This run uses the IHP SG13G2 PDK with a modified .lib file. The gates' delay, capacitance and power values were changed, so the results differ from those of the original IHP SG13G2. The other PDK files (.lef, .gds, wire RC) are unchanged.

**src/rtl/dance_pkg.sv**
```systemverilog
// dance_pkg: shared lane state encoding and default widths for the step scorer.
// Optional macro STEP_STRICT_EN adds the LOCKED lane state (wrong step forfeits the window).
package dance_pkg;

    localparam int DEFAULT_CODE_W   = 3;
    localparam int DEFAULT_SCORE_W  = 8;
    localparam int DEFAULT_STREAK_W = 4;

    // Lane progress through one step window.
    typedef enum logic [1:0] {
        LANE_IDLE    = 2'b00,
        LANE_ARMED   = 2'b01,
`ifdef STEP_STRICT_EN
        LANE_MATCHED = 2'b10,
        LANE_LOCKED  = 2'b11
`else
        LANE_MATCHED = 2'b10
`endif
    } lane_state_e;

    // Outcome of evaluating a window when it closes.
    typedef struct packed {
        logic evalNow;
        logic evalHit;
    } lane_eval_t;

endpackage

```
**src/rtl/step_lane.sv**
```systemverilog
// step_lane: one player lane. Tracks whether the player hit the expected step
// inside the current window and keeps saturating score/streak counters.
// Optional macro STEP_STRICT_EN: a wrong step while armed locks the lane into a miss.
module step_lane
    import dance_pkg::*;
#(
    parameter int CODE_W   = DEFAULT_CODE_W,
    parameter int SCORE_W  = DEFAULT_SCORE_W,
    parameter int STREAK_W = DEFAULT_STREAK_W
) (
    input  logic                clk_i,
    input  logic                rst_i,
    input  logic                win_open_i,
    input  logic                win_close_i,
    input  logic [CODE_W-1:0]   expected_i,
    input  logic [CODE_W-1:0]   step_code_i,
    input  logic                step_valid_i,
    output logic                point_o,
    output logic                hit_o,
    output logic                miss_o,
    output logic [SCORE_W-1:0]  score_o,
    output logic [STREAK_W-1:0] streak_o
);

    localparam logic [SCORE_W-1:0]  SCORE_MAX  = {SCORE_W{1'b1}};
    localparam logic [STREAK_W-1:0] STREAK_MAX = {STREAK_W{1'b1}};

    lane_state_e         state_q, state_d;
    logic                hit_q, hit_d;
    logic                miss_q, miss_d;
    logic [SCORE_W-1:0]  score_q, score_d;
    logic [STREAK_W-1:0] streak_q, streak_d;
    lane_eval_t          evalRes;
    logic                stepMatch;

    assign stepMatch = step_valid_i && (step_code_i == expected_i);

    // Decide whether this cycle closes a window and, if so, whether it scores.
    always_comb begin
        evalRes = '0;
        case (state_q)
            LANE_ARMED: begin
                evalRes.evalNow = win_close_i;
                evalRes.evalHit = stepMatch;
            end
            LANE_MATCHED: begin
                evalRes.evalNow = win_close_i;
                evalRes.evalHit = 1'b1;
            end
`ifdef STEP_STRICT_EN
            LANE_LOCKED: begin
                evalRes.evalNow = win_close_i;
                evalRes.evalHit = 1'b0;
            end
`endif
            default: begin
                evalRes = '0;
            end
        endcase
    end

    // Next-state and counter update; a closing window takes priority over steps.
    always_comb begin
        state_d  = state_q;
        hit_d    = 1'b0;
        miss_d   = 1'b0;
        score_d  = score_q;
        streak_d = streak_q;

        case (state_q)
            LANE_IDLE: begin
                if (win_open_i) begin
                    state_d = LANE_ARMED;
                end
            end
            LANE_ARMED: begin
                if (!win_close_i) begin
                    if (stepMatch) begin
                        state_d = LANE_MATCHED;
                    end
`ifdef STEP_STRICT_EN
                    else if (step_valid_i) begin
                        state_d = LANE_LOCKED;
                    end
`endif
                end
            end
            default: begin
                state_d = state_q;
            end
        endcase

        if (evalRes.evalNow) begin
            // A simultaneous open starts the next window straight away.
            state_d = win_open_i ? LANE_ARMED : LANE_IDLE;
            if (evalRes.evalHit) begin
                hit_d    = 1'b1;
                score_d  = (score_q == SCORE_MAX) ? score_q : score_q + 1'b1;
                streak_d = (streak_q == STREAK_MAX) ? streak_q : streak_q + 1'b1;
            end else begin
                miss_d   = 1'b1;
                streak_d = '0;
            end
        end
    end

    // Lane registers; reset discards any open window without a pulse.
    always_ff @(posedge clk_i) begin
        if (rst_i) begin
            state_q  <= LANE_IDLE;
            hit_q    <= 1'b0;
            miss_q   <= 1'b0;
            score_q  <= '0;
            streak_q <= '0;
        end else begin
            state_q  <= state_d;
            hit_q    <= hit_d;
            miss_q   <= miss_d;
            score_q  <= score_d;
            streak_q <= streak_d;
        end
    end

    assign point_o  = (state_q == LANE_MATCHED);
    assign hit_o    = hit_q;
    assign miss_o   = miss_q;
    assign score_o  = score_q;
    assign streak_o = streak_q;

endmodule

```
**src/rtl/step_scorer.sv**
```systemverilog
// step_scorer: LANES independent step_lane instances sharing the window
// pulses and expected code. Optional macro STEP_STRICT_EN enables strict lanes.
module step_scorer
    import dance_pkg::*;
#(
    parameter int LANES    = 2,
    parameter int CODE_W   = DEFAULT_CODE_W,
    parameter int SCORE_W  = DEFAULT_SCORE_W,
    parameter int STREAK_W = DEFAULT_STREAK_W
) (
    input  logic                      clk,
    input  logic                      rst,
    input  logic                      win_open,
    input  logic                      win_close,
    input  logic [CODE_W-1:0]         expected,
    input  logic [LANES*CODE_W-1:0]   step_code,
    input  logic [LANES-1:0]          step_valid,
    output logic [LANES-1:0]          point,
    output logic [LANES-1:0]          hit,
    output logic [LANES-1:0]          miss,
    output logic [LANES*SCORE_W-1:0]  score,
    output logic [LANES*STREAK_W-1:0] streak
);

    // One lane per player, lane 0 in the low slice of every packed bus.
    for (genvar g = 0; g < LANES; g++) begin : gLane
        step_lane #(
            .CODE_W   (CODE_W),
            .SCORE_W  (SCORE_W),
            .STREAK_W (STREAK_W)
        ) uLane (
            .clk_i        (clk),
            .rst_i        (rst),
            .win_open_i   (win_open),
            .win_close_i  (win_close),
            .expected_i   (expected),
            .step_code_i  (step_code[g*CODE_W +: CODE_W]),
            .step_valid_i (step_valid[g]),
            .point_o      (point[g]),
            .hit_o        (hit[g]),
            .miss_o       (miss[g]),
            .score_o      (score[g*SCORE_W +: SCORE_W]),
            .streak_o     (streak[g*STREAK_W +: STREAK_W])
        );
    end

endmodule

```
**config.mk**
```make
export PLATFORM = ihp-sg13g2
export DESIGN_NAME = step_scorer
export DESIGN_NICKNAME = d
export VERILOG_FILES = /design/src/rtl/dance_pkg.sv /design/src/rtl/step_lane.sv /design/src/rtl/step_scorer.sv
export SDC_FILE = /design/constraint.sdc
export NUM_CORES = 1
export LEC_CHECK = 0
export BUFFER_PORTS_ARGS = -buffer_cell sg13g2_buf_2
export CORE_MARGIN = 35
export CORE_UTILIZATION = 55
export DETAILED_ROUTE_END_ITERATION = 6
export LIB_FILES = /design/modified/sg13g2_stdcell_typ_1p20V_25C.lib
export PLACE_DENSITY = 0.88
export SYNTH_ARGS = -nofsm -noshare
export SYNTH_HDL_FRONTEND = slang
export SYNTH_SLANG_ARGS = --single-unit
export TNS_END_PERCENT = 50
```
**constraint.sdc**
```tcl
create_clock -name clk -period 2.1 [get_ports clk]
set_input_delay 0.105 -clock clk [delete_from_list [all_inputs] [get_ports clk]]
set_output_delay 0.105 -clock clk [all_outputs]
set_load 0.02 [all_outputs]
```
**ihp-sg13g2_excerpts/config.mk**
```make
# Some lines of ihp-sg13g2/config.mk
# A value set with ?= is a default, which the design's own settings replace.
export DONT_USE_CELLS += \
sg13g2_lgcp_1 \
sg13g2_sighold \
sg13g2_slgcp_1 \
sg13g2_dfrbp_2
export IO_PLACER_V ?= Metal2
export IO_PLACER_H ?= Metal3
export MIN_ROUTING_LAYER    ?= Metal2
export MAX_ROUTING_LAYER    ?= Metal5
```
**ihp-sg13g2_excerpts/tech.lef**
```lef
# Some lines of ihp-sg13g2/lef/sg13g2_tech.lef
LAYER Metal1
  TYPE ROUTING ;
  DIRECTION HORIZONTAL ;
  PITCH 0.42 ;
  WIDTH 0.16 ;
END Metal1
LAYER Metal2
  TYPE ROUTING ;
  DIRECTION VERTICAL ;
  PITCH 0.48 ;
  WIDTH 0.20 ;
END Metal2
LAYER Metal3
  TYPE ROUTING ;
  DIRECTION HORIZONTAL ;
  PITCH 0.42 ;
  WIDTH 0.20 ;
END Metal3
LAYER Metal4
  TYPE ROUTING ;
  DIRECTION VERTICAL ;
  PITCH 0.48 ;
  WIDTH 0.20 ;
END Metal4
LAYER Metal5
  TYPE ROUTING ;
  DIRECTION HORIZONTAL ;
  PITCH 0.42 ;
  WIDTH 0.20 ;
END Metal5
# Some lines of ihp-sg13g2/lef/sg13g2_stdcell.lef
SITE CoreSite
  CLASS CORE ;
  SIZE 0.48 BY 3.78 ;
END CoreSite
```
**ihp-sg13g2_excerpts/setRC.tcl**
```tcl
# Some lines of ihp-sg13g2/setRC.tcl
# Resistance in kohm and capacitance in pF, per um of wire. Final timing uses extracted values instead.
set_layer_rc -layer Metal2 -resistance 2.53519E-03 -capacitance 1.69121E-04
set_layer_rc -layer Metal3 -resistance 1.54329E-03 -capacitance 1.82832E-04
set_layer_rc -layer Metal4 -resistance 6.31424E-04 -capacitance 1.66454E-04
set_layer_rc -layer Metal5 -resistance 6.84051E-04 -capacitance 8.57431E-05
set_wire_rc -signal -resistance 2.07259E-03 -capacitance 1.73072E-04
set_wire_rc -clock -resistance 2.48603E-03 -capacitance 1.44812E-04
```
**ihp-sg13g2_excerpts/modified/cells.lib**
```liberty
/* modified .lib (not the original values) */
/* An excerpt, not the whole library; the values are the modified ones that the flow read. Cells:
   for some kinds of gate, the type with the most total area after synthesis of run 1. It also
   covers part of the worst setup path after layout of run 1. Some of that path's arcs have their
   delay table, with only the index points near the path's slews and loads. Where several tables fit
   an arc's edges, the slowest sets its delay; tables that set no delay on this path are left out.
   The other tables are samples, cut to their first index points. Other cells, attributes and tables
   are omitted. */
/* /design/modified/sg13g2_stdcell_typ_1p20V_25C.lib (modified) */
library (sg13g2_stdcell_typ_1p20V_25C) {
  delay_model : table_lookup;
  capacitive_load_unit (1,pf);
  leakage_power_unit : "1pW";
  time_unit : "1ns";
  voltage_unit : "1V";
  nom_voltage : 1.2;
  power_lut_template (POWER_7x7ds1) {
    variable_1 : input_transition_time;
    variable_2 : total_output_net_capacitance;
  }
  lu_table_template (TIMING_DELAY_7x7ds1) {
    variable_1 : input_net_transition;
    variable_2 : total_output_net_capacitance;
  }
  power_lut_template (passive_POWER_7x1ds1) {
    variable_1 : input_transition_time;
  }
  cell (sg13g2_a21oi_1) {
    area : 9.072;
    cell_leakage_power : 73.2653;
    pin (Y) {
      direction : "output";
      function : "!((A1*A2)+B1)";
      internal_power () {
        related_pin : "B1";
        rise_power (POWER_7x7ds1) {
          index_1 ("0.0186, 0.0966");
          index_2 ("0.001, 0.0234, 0.039");
          values ( \
            "0.00191816, 0.00230087, 0.00226557", \
            "0.00186732, 0.00208801, 0.00212909" \
          );
        }
      }
    }
    pin (A1) {
      direction : "input";
      capacitance : 0.0029235;
      rise_capacitance : 0.00289634;
      fall_capacitance : 0.00295066;
    }
    pin (A2) {
      direction : "input";
      capacitance : 0.00295801;
      rise_capacitance : 0.00300295;
      fall_capacitance : 0.00291307;
    }
    pin (B1) {
      direction : "input";
      capacitance : 0.00279194;
      rise_capacitance : 0.00286034;
      fall_capacitance : 0.00272356;
    }
  }
  cell (sg13g2_a22oi_1) {
    area : 10.8486;
    pin (Y) {
      direction : "output";
      function : "!((A1*A2)+(B1*B2))";
      timing () {
        related_pin : "B1";
        timing_sense : negative_unate;
        timing_type : combinational;
        when : "(A1 * !A2)";
        cell_fall (TIMING_DELAY_7x7ds1) {
          index_1 ("0.0186, 0.0966, 0.174");
          index_2 ("0.0234, 0.039");
          values ( \
            "0.0901156, 0.133581", \
            "0.115447, 0.159419", \
            "0.136922, 0.182946" \
          );
        }
      }
    }
    pin (A1) {
      direction : "input";
      capacitance : 0.0030105;
      rise_capacitance : 0.00298815;
      fall_capacitance : 0.00303285;
    }
    pin (A2) {
      direction : "input";
      capacitance : 0.00300282;
      rise_capacitance : 0.00305265;
      fall_capacitance : 0.002953;
    }
    pin (B1) {
      direction : "input";
      capacitance : 0.00294673;
      rise_capacitance : 0.0030798;
      fall_capacitance : 0.00281368;
    }
    pin (B2) {
      direction : "input";
      capacitance : 0.00292493;
      rise_capacitance : 0.00298643;
      fall_capacitance : 0.00286344;
    }
  }
  cell (sg13g2_and2_1) {
    area : 9.072;
    pin (X) {
      direction : "output";
      function : "(A*B)";
      timing () {
        related_pin : "B";
        timing_sense : positive_unate;
        timing_type : combinational;
        cell_rise (TIMING_DELAY_7x7ds1) {
          index_1 ("0.0186, 0.0966");
          index_2 ("0.001, 0.0234");
          values ( \
            "0.0651952, 0.12853", \
            "0.0936394, 0.157701" \
          );
        }
      }
    }
    pin (A) {
      direction : "input";
      capacitance : 0.00284767;
      rise_capacitance : 0.00284969;
      fall_capacitance : 0.00284563;
    }
    pin (B) {
      direction : "input";
      capacitance : 0.00284045;
      rise_capacitance : 0.00290024;
      fall_capacitance : 0.00278067;
    }
  }
  cell (sg13g2_and4_1) {
    area : 14.5152;
    cell_leakage_power : 107.855;
    pin (X) {
      direction : "output";
      function : "(A*B*C*D)";
    }
    pin (A) {
      direction : "input";
      capacitance : 0.00265414;
      rise_capacitance : 0.00263917;
      fall_capacitance : 0.00266912;
    }
    pin (B) {
      direction : "input";
      capacitance : 0.00279528;
      rise_capacitance : 0.00283389;
      fall_capacitance : 0.00275667;
    }
    pin (C) {
      direction : "input";
      capacitance : 0.00279013;
      rise_capacitance : 0.00283917;
      fall_capacitance : 0.0027411;
    }
    pin (D) {
      direction : "input";
      capacitance : 0.00279905;
      rise_capacitance : 0.00285865;
      fall_capacitance : 0.00273943;
    }
  }
  cell (sg13g2_buf_1) {
    area : 7.2576;
    cell_leakage_power : 86.0473;
    pin (X) {
      direction : "output";
      function : "A";
      timing () {
        related_pin : "A";
        timing_sense : positive_unate;
        timing_type : combinational;
        cell_fall (TIMING_DELAY_7x7ds1) {
          index_1 ("0.0966, 0.174");
          index_2 ("0.001, 0.0234, 0.039");
          values ( \
            "0.0632562, 0.105181, 0.131043", \
            "0.0780115, 0.120963, 0.146906" \
          );
        }
      }
    }
    pin (A) {
      direction : "input";
      capacitance : 0.00210495;
      rise_capacitance : 0.00213224;
      fall_capacitance : 0.00207767;
    }
  }
  cell (sg13g2_dfrbpq_1) {
    area : 48.9888;
    cell_leakage_power : 306.31;
    pin (Q) {
      direction : "output";
      function : "IQ";
      timing () {
        related_pin : "CLK";
        timing_sense : non_unate;
        timing_type : rising_edge;
        cell_rise (TIMING_DELAY_7x7ds1) {
          index_1 ("0.0186, 0.0966");
          index_2 ("0.001, 0.0234, 0.039, 0.0648");
          values ( \
            "0.157875, 0.223772, 0.267521, 0.340109", \
            "0.195822, 0.262299, 0.306165, 0.378392" \
          );
        }
      }
    }
    pin (CLK) {
      direction : "input";
      capacitance : 0.00365598;
      rise_capacitance : 0.00391954;
      fall_capacitance : 0.00334848;
      internal_power () {
        rise_power (passive_POWER_7x1ds1) {
          index_1 ("0.0186, 0.0966");
          values ( \
            "0.00684902, 0.00660951" \
          );
        }
      }
    }
    pin (D) {
      direction : "input";
      capacitance : 0.0018739;
      rise_capacitance : 0.00186058;
      fall_capacitance : 0.00188723;
    }
    pin (RESET_B) {
      direction : "input";
      capacitance : 0.00671439;
      rise_capacitance : 0.0067275;
      fall_capacitance : 0.00670346;
    }
    ff (IQ,IQN) {
      clear : "RESET_B'";
      clocked_on : "CLK";
      next_state : "D";
    }
  }
  cell (sg13g2_inv_1) {
    area : 5.4432;
    cell_leakage_power : 31.5016;
    pin (Y) {
      direction : "output";
      function : "!(A)";
      timing () {
        related_pin : "A";
        timing_sense : negative_unate;
        timing_type : combinational;
        cell_rise (TIMING_DELAY_7x7ds1) {
          index_1 ("0.0186, 0.0966, 0.174");
          index_2 ("0.001, 0.0234");
          values ( \
            "0.0115162, 0.0475423", \
            "0.0223067, 0.0713322", \
            "0.0276972, 0.0901768" \
          );
        }
      }
    }
    pin (A) {
      direction : "input";
      capacitance : 0.00378503;
      rise_capacitance : 0.00385334;
      fall_capacitance : 0.00371674;
    }
  }
  cell (sg13g2_mux2_1) {
    area : 18.144;
    cell_leakage_power : 167.511;
    pin (X) {
      direction : "output";
      function : "(!S*A0)+(S*A1)";
      timing () {
        related_pin : "S";
        timing_sense : negative_unate;
        timing_type : combinational;
        when : "(A0 * !A1)";
        cell_fall (TIMING_DELAY_7x7ds1) {
          index_1 ("0.0186, 0.0966, 0.174");
          index_2 ("0.001, 0.0234");
          values ( \
            "0.1095, 0.1617", \
            "0.135874, 0.188018", \
            "0.15268, 0.204731" \
          );
        }
      }
    }
    pin (A0) {
      direction : "input";
      capacitance : 0.00250249;
      rise_capacitance : 0.00254071;
      fall_capacitance : 0.00246427;
    }
    pin (A1) {
      direction : "input";
      capacitance : 0.00259615;
      rise_capacitance : 0.00263421;
      fall_capacitance : 0.00255809;
    }
    pin (S) {
      direction : "input";
      capacitance : 0.00454528;
      rise_capacitance : 0.00458693;
      fall_capacitance : 0.00450363;
    }
  }
  cell (sg13g2_nand3_1) {
    area : 9.072;
    cell_leakage_power : 45.3361;
    pin (Y) {
      direction : "output";
      function : "!(A*B*C)";
      timing () {
        related_pin : "A";
        timing_sense : negative_unate;
        timing_type : combinational;
        cell_rise (TIMING_DELAY_7x7ds1) {
          index_1 ("0.0186, 0.0966");
          index_2 ("0.001, 0.0234");
          values ( \
            "0.0161397, 0.0563139", \
            "0.0310553, 0.0833918" \
          );
        }
      }
    }
    pin (A) {
      direction : "input";
      capacitance : 0.00313895;
      rise_capacitance : 0.00317816;
      fall_capacitance : 0.00309974;
    }
    pin (B) {
      direction : "input";
      capacitance : 0.00328034;
      rise_capacitance : 0.00339525;
      fall_capacitance : 0.00316544;
    }
    pin (C) {
      direction : "input";
      capacitance : 0.0032473;
      rise_capacitance : 0.00337927;
      fall_capacitance : 0.00311532;
    }
  }
  cell (sg13g2_nor2_1) {
    area : 7.2576;
    cell_leakage_power : 37.3156;
    pin (Y) {
      direction : "output";
      function : "!(A+B)";
    }
    pin (A) {
      direction : "input";
      capacitance : 0.00270621;
      rise_capacitance : 0.00268084;
      fall_capacitance : 0.00273157;
    }
    pin (B) {
      direction : "input";
      capacitance : 0.00259796;
      rise_capacitance : 0.00266357;
      fall_capacitance : 0.00253235;
    }
  }
  cell (sg13g2_nor2b_1) {
    area : 9.072;
    pin (Y) {
      direction : "output";
      function : "!(A+!B_N)";
      timing () {
        related_pin : "B_N";
        timing_sense : positive_unate;
        timing_type : combinational;
        cell_rise (TIMING_DELAY_7x7ds1) {
          index_1 ("0.0966, 0.174, 0.3294");
          index_2 ("0.001, 0.0234, 0.039");
          values ( \
            "0.0927775, 0.208547, 0.287809", \
            "0.11175, 0.227679, 0.306912", \
            "0.138741, 0.25537, 0.334788" \
          );
        }
      }
    }
    pin (A) {
      direction : "input";
      capacitance : 0.0026019;
      rise_capacitance : 0.00266767;
      fall_capacitance : 0.00253613;
    }
    pin (B_N) {
      direction : "input";
      capacitance : 0.00201668;
      rise_capacitance : 0.00204356;
      fall_capacitance : 0.00198981;
    }
  }
  cell (sg13g2_o21ai_1) {
    area : 9.072;
    cell_leakage_power : 59.5208;
    pin (Y) {
      direction : "output";
      function : "!((A1+A2)*B1)";
      timing () {
        related_pin : "A1";
        timing_sense : negative_unate;
        timing_type : combinational;
        cell_rise (TIMING_DELAY_7x7ds1) {
          index_1 ("0.0186, 0.0966");
          index_2 ("0.001, 0.0234, 0.039");
          values ( \
            "0.0541416, 0.181138, 0.268097", \
            "0.0772321, 0.207386, 0.294574" \
          );
        }
      }
      internal_power () {
        related_pin : "B1";
        rise_power (POWER_7x7ds1) {
          index_1 ("0.0186, 0.0966");
          index_2 ("0.001, 0.0234");
          values ( \
            "0.00134639, 0.00175468", \
            "0.00122446, 0.00156704" \
          );
        }
      }
    }
    pin (A1) {
      direction : "input";
      capacitance : 0.00364127;
      rise_capacitance : 0.00374131;
      fall_capacitance : 0.00354123;
    }
    pin (A2) {
      direction : "input";
      capacitance : 0.00360785;
      rise_capacitance : 0.00380974;
      fall_capacitance : 0.00340595;
    }
    pin (B1) {
      direction : "input";
      capacitance : 0.0034664;
      rise_capacitance : 0.00356359;
      fall_capacitance : 0.00336921;
    }
  }
  cell (sg13g2_or3_1) {
    area : 12.7008;
    cell_leakage_power : 99.9769;
    pin (X) {
      direction : "output";
      function : "(A+B+C)";
      timing () {
        related_pin : "A";
        timing_sense : positive_unate;
        timing_type : combinational;
        cell_rise (TIMING_DELAY_7x7ds1) {
          index_1 ("0.0186, 0.0966, 0.174");
          index_2 ("0.001, 0.0234");
          values ( \
            "0.045835, 0.0938599", \
            "0.0748638, 0.123169", \
            "0.0945997, 0.14368" \
          );
        }
      }
    }
    pin (A) {
      direction : "input";
      capacitance : 0.00241263;
      rise_capacitance : 0.00242247;
      fall_capacitance : 0.0024028;
    }
    pin (B) {
      direction : "input";
      capacitance : 0.0023507;
      rise_capacitance : 0.00238487;
      fall_capacitance : 0.00231652;
    }
    pin (C) {
      direction : "input";
      capacitance : 0.00223486;
      rise_capacitance : 0.00232443;
      fall_capacitance : 0.00214531;
    }
  }
  cell (sg13g2_tiehi) {
    area : 7.2576;
    cell_leakage_power : 22.0651;
    pin (L_HI) {
      direction : "output";
      function : "1";
    }
  }
  cell (sg13g2_xnor2_1) {
    area : 14.5152;
    cell_leakage_power : 85.6975;
    pin (Y) {
      direction : "output";
      function : "!(A^B)";
      timing () {
        related_pin : "A";
        timing_sense : non_unate;
        timing_type : combinational;
        cell_rise (TIMING_DELAY_7x7ds1) {
          index_1 ("0.0186, 0.0966, 0.174");
          index_2 ("0.001, 0.0234");
          values ( \
            "0.0462367, 0.158453", \
            "0.0696471, 0.185796", \
            "0.0841901, 0.209412" \
          );
        }
      }
    }
    pin (A) {
      direction : "input";
      capacitance : 0.00579044;
      rise_capacitance : 0.00582463;
      fall_capacitance : 0.00575626;
    }
    pin (B) {
      direction : "input";
      capacitance : 0.00524096;
      rise_capacitance : 0.0052629;
      fall_capacitance : 0.00521902;
    }
  }
}
```
Results with the modified .lib:
Word-level counts from Yosys, hierarchy flattened. Cells that the tools add are included.

Flip-flop bits (word level): 32. Bits of input ports: 15. Output and inout bits: 30. Logic and storage cells: 70.

Add/sub/neg operators: 4. Equality and inequality tests: 18. Multiplexer cells: 20. Bitwise logic cells: 4. Reduce and logical (&&, ||, !) cells: 14.

Operator list (number): adder 8 x 1 -> 8 bit (second input constant) (2); equality test 8 bit (second input constant) (2); two-way mux 4 bit (4); one-hot mux 2 bit (2 select lines) (4); two-way mux 2 bit (7); inequality test 3 x 2 -> 1 bit (second input constant) (4); adder 4 x 1 -> 4 bit (second input constant) (2); equality test 4 bit (second input constant) (2); AND reduction 4 bit (2); equality test 3 bit (2); inequality test 3 x 1 -> 1 bit (second input constant) (2); AND reduction 3 bit (2); nonzero test 3 bit (2); two-way mux 1 bit (5); equality test 2 x 1 -> 1 bit (second input constant) (2); equality test 2 bit (second input constant) (2); zero test 2 bit (2); inequality test 2 bit (second input constant) (2); NOT 1 bit (4); AND reduction 2 bit (2); OR reduction 2 bit (2); logical AND 1 bit (2).

Longest topological paths before layout. Gate-level depths: netlist of run 1.

Word-level depth: 6. Gate-level depth with buffers: 7. Mapped depth without buffers: 5.

Hierarchy. From an unflattened synthesis of run 1, not the netlist that was laid out.

Cells, all modules: 198. Area, all modules: 3247.8 um^2.

By module, submodules not included: step_lane (times used 2, cells an instance 99, area each 1623.9 um^2, sequential area each 783.8 um^2).

Least setup slack after synthesis of run 1. OpenSTA, ideal clock, no wires.

Kind: reg2reg. Start: register gLane[0].uLane.score_q[0]. End: register gLane[0].uLane.score_q[4]. Setup time: 121 ps. Arrival: 775 ps. Required time: 1979 ps. Setup slack: 1204 ps. Cell stages (with the launch flop): 5. Buffers on the path: 0. Period minus slack after synthesis: 896 ps. Cells stage by stage: dfrbpq_1 -> and2_1 -> and3_2 -> and4_1 -> mux2_1.

Word-level cells in the longest chain between the ends: 3. Elaborated cells between the ends (all ways): 4. Classes of those cells: add/sub: 1; eq/ne: 1; bitwise: 1; reduce/logical: 1.

RTL lines: from (decl) (line step_lane.sv:31) `logic [SCORE_W-1:0] score_q, score_d;`; from (signal assigned) (line step_lane.sv:119) `score_q <= score_d;`; parallel branches: the longest is 3 deep, another holds adder 8 x 1 -> 8 bit.

Several ways; the timed one is not identified. A chain may end at the register's enable or synchronous reset.

Worst setup path in the final report of run 1.
Start: register gLane[1].uLane.state_q[0]. End: register gLane[1].uLane.score_q[0].

Word-level cells in the longest chain between the ends: 3. Elaborated cells between the ends (all ways): 4. Classes of those cells: eq/ne: 2; mux: 1; reduce/logical: 1.

RTL lines: from (decl) (line step_lane.sv:28) `lane_state_e state_q, state_d;`; from (signal assigned) (line step_lane.sv:116) `state_q <= state_d;`; equality test 2 bit / equality test 2 x 1 -> 1 bit (equally long branches) (line step_lane.sv:41) `case (state_q)`; one-hot mux 2 bit (2 select lines) (*) (line step_lane.sv:41); AND reduction 3 bit (no source line) (*); to (signal assigned) (line step_lane.sv:119); to (decl) (line step_lane.sv:31).

Every way passes the cells marked *; elsewhere a longest branch is shown, timed or not.

Cells and area after synthesis of run 1, for the excerpt's cell types.
Cells by type: dfrbpq_1 (number 32, total area 1567.6 um^2); a21oi_1 (number 18, total area 163.3 um^2); o21ai_1 (number 17, total area 154.2 um^2); nor2_1 (number 21, total area 152.4 um^2); nor2b_1 (number 14, total area 127.0 um^2); mux2_1 (number 5, total area 90.7 um^2); nand3_1 (number 10, total area 90.7 um^2); buf_1 (number 12, total area 87.1 um^2); xnor2_1 (number 6, total area 87.1 um^2); and4_1 (number 5, total area 72.6 um^2); or3_1 (number 5, total area 63.5 um^2); inv_1 (number 11, total area 59.9 um^2); and2_1 (number 5, total area 45.4 um^2); a22oi_1 (number 4, total area 43.4 um^2); tiehi (number 1, total area 7.3 um^2); types not in the excerpt (15) (number 53, total area 557.0 um^2); total (number 219, total area 3369.2 um^2).

Worst setup path after layout of run 1, arc by arc. Extracted parasitics: loads include the wires, and delays are computed at the effective capacitance, not at the whole load.

Kind: reg2reg. Launch clock arrival: 0.1552 ns.

Arcs: dfrbpq_1 (arc CLK -> Q, transitions rise -> rise, wire delay to the input 0.0000 ns, input slew 0.0298 ns, load 0.0270 pF, arc delay 0.2393 ns); nor2b_1 (arc B_N -> Y, transitions rise -> rise, wire delay to the input 0.0002 ns, input slew 0.1166 ns, load 0.0075 pF, arc delay 0.1311 ns); and2_1 (arc B -> X, transitions rise -> rise, wire delay to the input 0.0000 ns, input slew 0.0784 ns, load 0.0036 pF, arc delay 0.0943 ns); a22oi_1 (arc B1 -> Y, transitions rise -> fall, wire delay to the input 0.0000 ns, input slew 0.0269 ns, load 0.0316 pF, arc delay 0.1153 ns); buf_1 (arc A -> X, transitions fall -> fall, wire delay to the input 0.0007 ns, input slew 0.1353 ns, load 0.0348 pF, arc delay 0.1316 ns); nor2b_1 (arc A -> Y, transitions fall -> rise, wire delay to the input 0.0007 ns, input slew 0.0844 ns, load 0.0051 pF, arc delay 0.0711 ns); mux2_1 (arc S -> X, transitions rise -> fall, wire delay to the input 0.0000 ns, input slew 0.0616 ns, load 0.0026 pF, arc delay 0.1278 ns).

Arrival: 1.0674 ns. Required time: 2.1404 ns. Setup slack: 1.0730 ns.

Results with the modified .lib:
==> results of run 1 <==
[metrics by stage]
| stage | instance area [um2] | utilization, % |
|---|---|---|
| 6_report | 4030 | 72.1 |
| 5_1_grt | 4030 | 72.1 |
| 4_1_cts | 4030 | 72.1 |
| 3_5_place_dp | 3900 | 69.8 |
| 3_3_place_gp | 3900 | 69.8 |
| 2_1_floorplan | 3590 | - |
[state kept, by name (all words and copies together) (netlist names)]
name                  count
gLane.uLane.score_o      16
gLane.uLane.streak_o      8
gLane.uLane.state_q       4
gLane.uLane.hit_o         2
gLane.uLane.miss_o        2
[routing by layer]
layer / global-route usage, % / wire, um / up-vias
Metal5: 0 / 0 / -
Metal4: 0 / 104 / 0
Metal3: 6.37 / 2970 / 35
Metal2: 11.2 / 3740 / 696
Metal1: - / - / 895
[cell usage after synthesis (3+ instances only)]
master,count
a21oi_1,18
a22oi_1,4
and2_1,5
and4_1,5
buf_1,12
buf_2,3
dfrbpq_1,32
inv_1,11
mux2_1,5
nand2_1,12
nand2b_1,6
nand3_1,10
nand4_1,8
nor2_1,21
nor2b_1,14
nor3_1,8
o21ai_1,17
or3_1,5
xnor2_1,6
[power by group through the flow]
stage               registers, uW  logic [uW]  clock network [uW]
floorplan                     525        49.0                   0
global placement              525        67.0                   0
detailed placement            526        69.4                   0
CTS                           521        70.1                 347
global route                  521        78.9                 373
finish                        521        70.8                 338
[cell type report]
class	instances	area, um2	share of cell area (%)
Timing Repair Buffer	55	479	11.9
Inverter	11	59.9	1.49
Clock buffer	9	131	3.24
Sequential cell	32	1570	38.9
Tie cell	32	232	5.77
Multi-Input combinational cell	157	1560	38.7
[how the worst max path moves through the flow]
stage,to,slack [ns]
global placement,gLane[0].uLane.score_o[1],1.08
detailed placement,gLane[0].uLane.score_o[1],1.04
global route,gLane[1].uLane.score_o[0],1.02
floorplan,gLane[0].uLane.score_o[4],1.20
finish,gLane[1].uLane.score_o[0],1.07
CTS,gLane[1].uLane.score_o[0],1.09
[kinds of logic (layout without fill, tap and decap cells)]
| logic type | count (synthesis) | after routing | synth area share (%) |
|---|---|---|---|
| multiplexers | 5 | 5 | 2.69 |
| buffers and inverters | 29 | 75 | 7.00 |
| other | 1 | 32 | 0.215 |
| flip-flops | 32 | 32 | 46.5 |
| XOR/XNOR | 8 | 8 | 3.45 |
| AND/OR/NAND/NOR | 100 | 100 | 27.4 |
| AO/OA/AOI/OAI | 44 | 44 | 12.8 |
==> results.yml, run 1 <==
run_status:
  status: "finished clean"
sta:
  whs_ns: 0.0792
  rsz0062_at_grt: "no"
  worst_pin_slew_ns: 0.202
  drv_fanout: 0
  finalHoldViolCount: 0
  setup_viol: 0
  slew_viol_final: 0
  max_freq_ghz: 0.974
  setup_slack_ns: 1.07
  slew_headroom_pct: 92.0
  fin_crit_ns: 1.03
  period_share_pct: 48.9
  tns_ns: 0
  skew_ns: 0.00125
floorplanning:
  initial_core_util_pct: 60.3
  die_w_um: 148
  ios: 45
  dieArea_mm2: 0.0220
  tapCellCount: 0
  num_rows: 19
  core_mm2: 0.00558
  fp.dieH_um: 148
finish:
  final_common_cell: "buf_2"
  nets: 313
  layoutNonFillerInstCount: 296
  fillCellCount: 274
  drive_gt1_share_pct: 18.9
  mostFrequentLayoutCells: "buf_2, dfrbpq_1, tiehi"
  area_growth_pct: 19.5
  antennaDiodeCount: 0
placed_design:
  place_ws_ns: 1.04
  port_buffers: 44
  dp_hpwl_mm: 5.43
  dpl.cell_count: 287
  gp_congestion: 0.513
worst_hold_path:
  holdPathEnd: "gLane[0].uLane.score_o[7]"
  worstHoldPathCells: 2
  hp-start: "rst"
  worstHoldPathType: "primary input to register"
setup_path:
  cp_num_cells: 6
  cp-start-kind: "register"
  reg2reg_depth: 6
  cp-end-kind: "register"
  cpMaxStageDelayCell: "dfrbpq_1"
  timing.rr.start: "gLane[1].uLane.state_q[0]"
  worst_r2r_endpoint: "gLane[1].uLane.score_o[0]"
  arrival_ns: 1.07
  rrSetupSlack_ns: 1.07
  critPathMaxStageDelay_ns: 0.24
  cp_max_fo: 8
  worstPathCellList: "nor2b_1 -> and2_1 -> a22oi_1 -> buf_1 -> nor2b_1 -> mux2_1"
  crit_path_start: "gLane[1].uLane.state_q[0]"
  path_class: "register to register"
  cp_top_family: "simple AND/OR/NAND/NOR gates"
  worst_path_most_repeated_cell: "nor2b_1"
  cp_num_buf_inv: 1
  required_ns: 2.14
grt:
  antenna_found_initial: 0
  first_global_vias: 1598
  overflow: 0
  grt_usage_pct: 4.28
  grt_max_degree: 9
  grt_pass1_wl_mm: 10.4
cts:
  ctsResizeCount: 0
  cts_buffer_depth: 2
  clk_latency_ns: 0.16
  cts_tree: "built"
  htreeDepth: 3
  cts_buffers: 9
  clkTransAtPathRegs_ns: 0.03
  cts_root_buf: "buf_4"
  postCtsHoldBufs: 0
  postCtsSetupBuffers: 0
  cts_sinks: 32
pwr:
  cell_internal_pwr_uw: 723
  ir_worst_vdd_v: 0.00171
  switchingPower_uw: 207
  power.total_uw: 930
  p_leak_uw: 0.0552
  p_sw_share_pct: 22.3
  power_frac_clock_pct: 36.3
  power_density_mw_per_mm2: 231
  power_frac_comb_pct: 7.6
  seq_power_share_pct: 56.0
logic_synthesis:
  syn_avg_cell_area_um2: 15.4
  synthFlopType: "dfrbpq_1"
  yosys.area.top_type: "dfrbpq_1"
  synth_seq_cells: 32
  postSynthCellCount: 219
  yosys-top-cells-area: "dfrbpq_1, a21oi_1, o21ai_1"
  yosys_warnings: 1
  synthesis.area_mm2: 0.00337
  ys_seq_area_share_pct: 46.5
  synth_top_area_share_pct: 46.5
  synth_cell_types: 30
flow_run:
  maxCapViolations: 0
detailed_routing:
  route.detailed.drc: 0
  via_per_inst: 5.49
  drt_iter0_markers: 162
  finalWirelength_mm: 6.82
  ant_nets: 0
  wire_per_inst_um: 23.0
  drt-pass1-iter-count: 4
  vias: 1626
Note: power is estimated with default switching activity, not from simulation.
==> inputs of run 2 (changes only) <==
==> constraint.sdc (replaced) <==
create_clock -name clk -period 1 [get_ports clk]
set_input_delay 0.05 -clock clk [delete_from_list [all_inputs] [get_ports clk]]
set_output_delay 0.05 -clock clk [all_outputs]
set_load 0.02 [all_outputs]
Results with the modified .lib:
==> results.yml, run 2 (synthesized netlist as in run 1, its figures left out) <==
placed_design:
  port_buffers: 44
  gp_congestion: 0.509
  dpl.cell_count: 292
  dp_hpwl_mm: 5.68
  placed_area_mm2: 0.00394
sta:
  slew_viol_final: 0
  tns_ns: 0
  whs_ns: 0.0202
  rsz0062_at_grt: "no"
  max_freq_ghz: 1.07
  skew_ns: 0.00196
  slew_headroom_pct: 93.6
  fin_crit_ns: 0.932
  setup_viol: 0
  period_share_pct: 93.2
  worst_pin_slew_ns: 0.160
  drv_fanout: 0
  finalHoldViolCount: 0
flow_run:
  maxCapViolations: 0
grt:
  grt_pass1_wl_mm: 10.4
  antenna_found_initial: 0
  overflow: 0
  grt_usage_pct: 4.28
  grt_max_degree: 9
  first_global_vias: 1617
floorplanning:
  core_mm2: 0.00558
  num_rows: 19
  fp.dieH_um: 148
  initial_core_util_pct: 60.3
  tapCellCount: 0
  dieArea_mm2: 0.0220
  die_w_um: 148
  ios: 45
setup_path:
  required_ns: 1.04
  path_class: "register to register"
  timing.rr.start: "gLane[1].uLane.state_q[0]"
  worstPathCellList: "nor2b_1 -> and2_1 -> a22oi_1 -> buf_1 -> o21ai_1 -> and2_1"
  cp_num_buf_inv: 1
  cpMaxStageDelayCell: "dfrbpq_1"
  worst_path_most_repeated_cell: "and2_1"
  arrival_ns: 0.97
  cp_top_family: "simple AND/OR/NAND/NOR gates"
  cp_max_fo: 8
  cp-start-kind: "register"
  crit_path_start: "gLane[1].uLane.state_q[0]"
  critPathMaxStageDelay_ns: 0.24
  cp-end-kind: "register"
cts:
  clkTransAtPathRegs_ns: 0.03
  htreeDepth: 3
  cts_buffers: 9
  cts_buffer_depth: 2
  clk_latency_ns: 0.15
  cts_root_buf: "buf_4"
  cts_tree: "built"
  cts_sinks: 32
pwr:
  cell_internal_pwr_uw: 1520
  seq_power_share_pct: 56.4
  power_density_mw_per_mm2: 477
  switchingPower_uw: 419
  ir_worst_vdd_v: 0.00710
  p_sw_share_pct: 21.6
  power_frac_clock_pct: 35.7
  p_leak_uw: 0.0563
  power_frac_comb_pct: 7.9
finish:
  drive_gt1_share_pct: 19.3
  final_common_cell: "buf_2"
  postLayoutCellArea_mm2: 0.00407
  final_core_util_pct: 72.9
  nets: 318
  largest_reg_flops: 16
  layoutNonFillerInstCount: 301
  antennaDiodeCount: 0
  area_growth_pct: 20.8
  mostFrequentLayoutCells: "buf_2, dfrbpq_1, tiehi"
worst_hold_path:
  worstHoldPathType: "primary input to register"
  hp-start: "rst"
detailed_routing:
  drt_iter0_markers: 164
  metal4_length_um: 49
  route.metal3.wl_mm: 2.91
  finalWirelength_mm: 6.87
  via_per_inst: 5.46
  ant_nets: 0
  wl_metal2_mm: 3.91
  wire_per_inst_um: 22.8
  vias: 1643
  route.detailed.drc: 0
  drt-pass1-iter-count: 4
run_status:
  status: "finished clean"
==> run 2: path summary, 6_finish.rpt <==
kind | endpoint | slack [ns] | cells past startpoint
worst min-delay path | gLane[0].uLane.streak_o[0] | 0.02 | 2
worst max register to register | gLane[1].uLane.score_o[7] | 0.07 | 6
worst min register to register | gLane[0].uLane.streak_o[2] | 0.28 | 2
worst max-delay path | gLane[1].uLane.score_o[7] | 0.07 | 6
==> run 2: power by group through the flow <==
| stage | combinational [uW] | sequential (uW) | clock [uW] |
|---|---|---|---|
| 3_3_place_gp | 145 | 1100 | 0 |
| 6_report | 153 | 1090 | 693 |
| 5_1_grt | 170 | 1090 | 760 |
| 3_5_place_dp | 151 | 1100 | 0 |
| 4_1_cts | 151 | 1090 | 710 |
| 2_1_floorplan | 103 | 1100 | 0 |
==> run 2: through the flow <==
step | power, uW | worst slack [ns]
finish | 1940 | 0.0676
global route | 2020 | 0.0168
CTS | 1950 | 0.0738
detailed placement | 1250 | 0.0841
global placement | 1250 | 0.128
floorplan | 1210 | 0.104
==> run 2: routing by layer <==
metal | share of wire, % | vias to the layer above | GRT usage (%)
Metal5 | 0 | - | 0
Metal2 | 57 | 717 | 11.5
Metal4 | 0.71 | 0 | 0
Metal1 | - | 911 | -
Metal3 | 42 | 15 | 6.18
==> run 2: area by class of cell <==
class                      instances  area, um2
fill                             253       1520
inverter                          11       59.9
clock buffer                       9        131
timing repair buffer              60        517
sequential                        32       1570
tie                               32        232
multi-input combinational        157       1560
==> run 2: what timing repair did <==
action / in CTS / in global routing
gates resized for setup: 0 / 1
hold buffers: 0 / 0
setup endpoints to repair: 0 / 1
setup buffers: 0 / 0
==> run 2: worst register-to-register path: stages, from the launching register on <==
cell and delay [ns]:
dfrbpq_1 0.24, nor2b_1 0.14, and2_1 0.10, a22oi_1 0.05, buf_1 0.11, o21ai_1 0.09, and2_1 0.09
==> inputs of run 3 (changes only) <==
--- a/config.mk
+++ b/config.mk
@@ -9,6 +9,7 @@
 export CORE_MARGIN = 35
 export CORE_UTILIZATION = 55
 export DETAILED_ROUTE_END_ITERATION = 6
+export GPL_TIMING_DRIVEN = 0
 export LIB_FILES = /design/modified/sg13g2_stdcell_typ_1p20V_25C.lib
 export PLACE_DENSITY = 0.88
 export SYNTH_ARGS = -nofsm -noshare
Results with the modified .lib:
==> results.yml, run 3 (synthesized netlist as in run 1, its figures left out) <==
run_status:
  status: "finished clean"
grt:
  first_global_vias: 1714
  grt_use_metal4_pct: 0
  overflow: 0
  grt_max_degree: 9
  grtUsagemetal3_pct: 7.02
  antenna_found_initial: 0
  top_usage_layer: "Metal2"
  grt_usage_pct: 4.52
  grt_pass1_wl_mm: 11.0
  grtUsagemetal2_pct: 11.5
pwr:
  power_density_mw_per_mm2: 465
  p_leak_uw: 0.0529
  ir_worst_vdd_v: 0.00516
setup_path:
  cp-end-kind: "register"
  path_class: "register to register"
  cp_top_family: "buffers and inverters"
  cp-start-kind: "register"
  worst_path_most_repeated_cell: "buf_2"
  cp_num_buf_inv: 4
  required_ns: 1.04
  critPathMaxStageDelay_ns: 0.17
  cpMaxStageDelayCell: "dfrbpq_1"
  worstPathCellList: "buf_2 -> buf_2 -> nor2b_2 -> a21o_2 -> buf_8 -> buf_4 -> nand4_1 -> mux2_1"
  arrival_ns: 0.99
  cp_max_fo: 8
cts:
  cts_root_buf: "buf_4"
  cts_sinks: 32
  clkTransAtPathRegs_ns: 0.03
  htreeDepth: 3
  cts_buffers: 9
  cts_buffer_depth: 2
  postCtsHoldBufs: 0
  clk_latency_ns: 0.15
  cts_tree: "built"
sta:
  slew_viol_final: 0
  period_share_pct: 95.3
  setup_viol: 0
  rsz0062_at_grt: "no"
  slew_headroom_pct: 93.5
  tns_ns: 0
  finalHoldViolCount: 0
  max_freq_ghz: 1.05
  whs_ns: 0.0462
  setup_slack_ns: 0.0465
  worst_pin_slew_ns: 0.162
  drv_fanout: 0
  fin_crit_ns: 0.953
  skew_ns: 0.00242
finish:
  final_core_util_pct: 75.8
  largest_reg_flops: 16
  fillCellCount: 276
  drive_gt1_share_pct: 21.6
  area_growth_pct: 25.6
  mostFrequentLayoutCells: "buf_2, tiehi, dfrbpq_1"
  final_common_cell: "buf_2"
  antennaDiodeCount: 0
  nets: 332
detailed_routing:
  via_per_inst: 5.33
  finalWirelength_mm: 7.27
  ant_nets: 0
  drt-pass1-iter-count: 4
  drt_iter0_markers: 189
  route.detailed.drc: 0
  wire_per_inst_um: 23.1
  vias: 1678
worst_hold_path:
  worstHoldPathType: "primary input to register"
floorplanning:
  dieArea_mm2: 0.0220
  fp.dieH_um: 148
  tapCellCount: 0
  num_rows: 19
  ios: 45
  initial_core_util_pct: 60.3
  die_w_um: 148
  core_mm2: 0.00558
placed_design:
  dp_hpwl_mm: 5.81
  port_buffers: 43
  place_ws_ns: -0.114
  gp_congestion: 0.510
flow_run:
  maxCapViolations: 0
[run 3: cell types whose count changed in the layout (fill, tap and decap cells not counted)]
cell	delta
buf_1	+7
buf_2	+3
buf_4	+2
buf_8	+2
dfrbpq_1	-2
dfrbpq_2	+2
nor2b_1	-2
nor2b_2	+2
nor2_1	+1
nor2_2	-1
[run 3: through the flow]
step                      cells  total power, uW  instance area, um2
final                       315             1970                4230
after global routing        315             2050                4230
after CTS                   312             1980                4200
after detailed placement    302             1270                4050
after global placement      293             1250                3980
after floorplan             250             1210                3590
[run 3: worst paths after layout]
path | from | endpoint | slack, ns | depth (start not counted)
max | gLane[0].uLane.state_q[0] | gLane[0].uLane.score_o[2] | 0.05 | 8
min | win_open | gLane[1].uLane.state_q[0] | 0.05 | 3
max reg2reg | gLane[0].uLane.state_q[0] | gLane[0].uLane.score_o[2] | 0.05 | 8
min reg2reg | gLane[0].uLane.streak_o[2] | gLane[0].uLane.streak_o[2] | 0.28 | 2
[run 3: area by class of cell]
class                   count  area (um2)  area share, %
flip-flops and latches     32        1570           37.1
multi-input cells         157        1570           37.0
repair buffers             56         495           11.7
tie cells                  32         232           5.49
clock buffers               9         131           3.09
plain buffers              18         176           4.16
inverters                  11        59.9           1.42
[run 3: what timing repair did]
item | in CTS | in global routing
setup buffers | 1 | 3
pin swaps | 0 | 1
setup endpoints to repair | 12 | 7
gates resized for setup | 5 | 3
[run 3: routing by layer]
metal | part of all wire [%] | wire, um | up-vias
Metal1 | - | - | 938
Metal4 | 0.81 | 59 | 0
Metal5 | 0 | 0 | -
Metal3 | 43 | 3100 | 22
Metal2 | 57 | 4110 | 718
[run 3: worst reg2reg max path: cells and delay by family, from the launching register on]
kind	cells	stage delay, ns
AOI/OAI and AO/OA	1	0.09
and+or+nand+nor	2	0.19
DFF	1	0.17
buffers and inverters	4	0.26
muxes	1	0.12
[run 3: power by group]
group          internal, uW  total, uW  switching (uW)
clock                   376        696             320
combinational          73.8        178             105
sequential             1090       1090            6.34
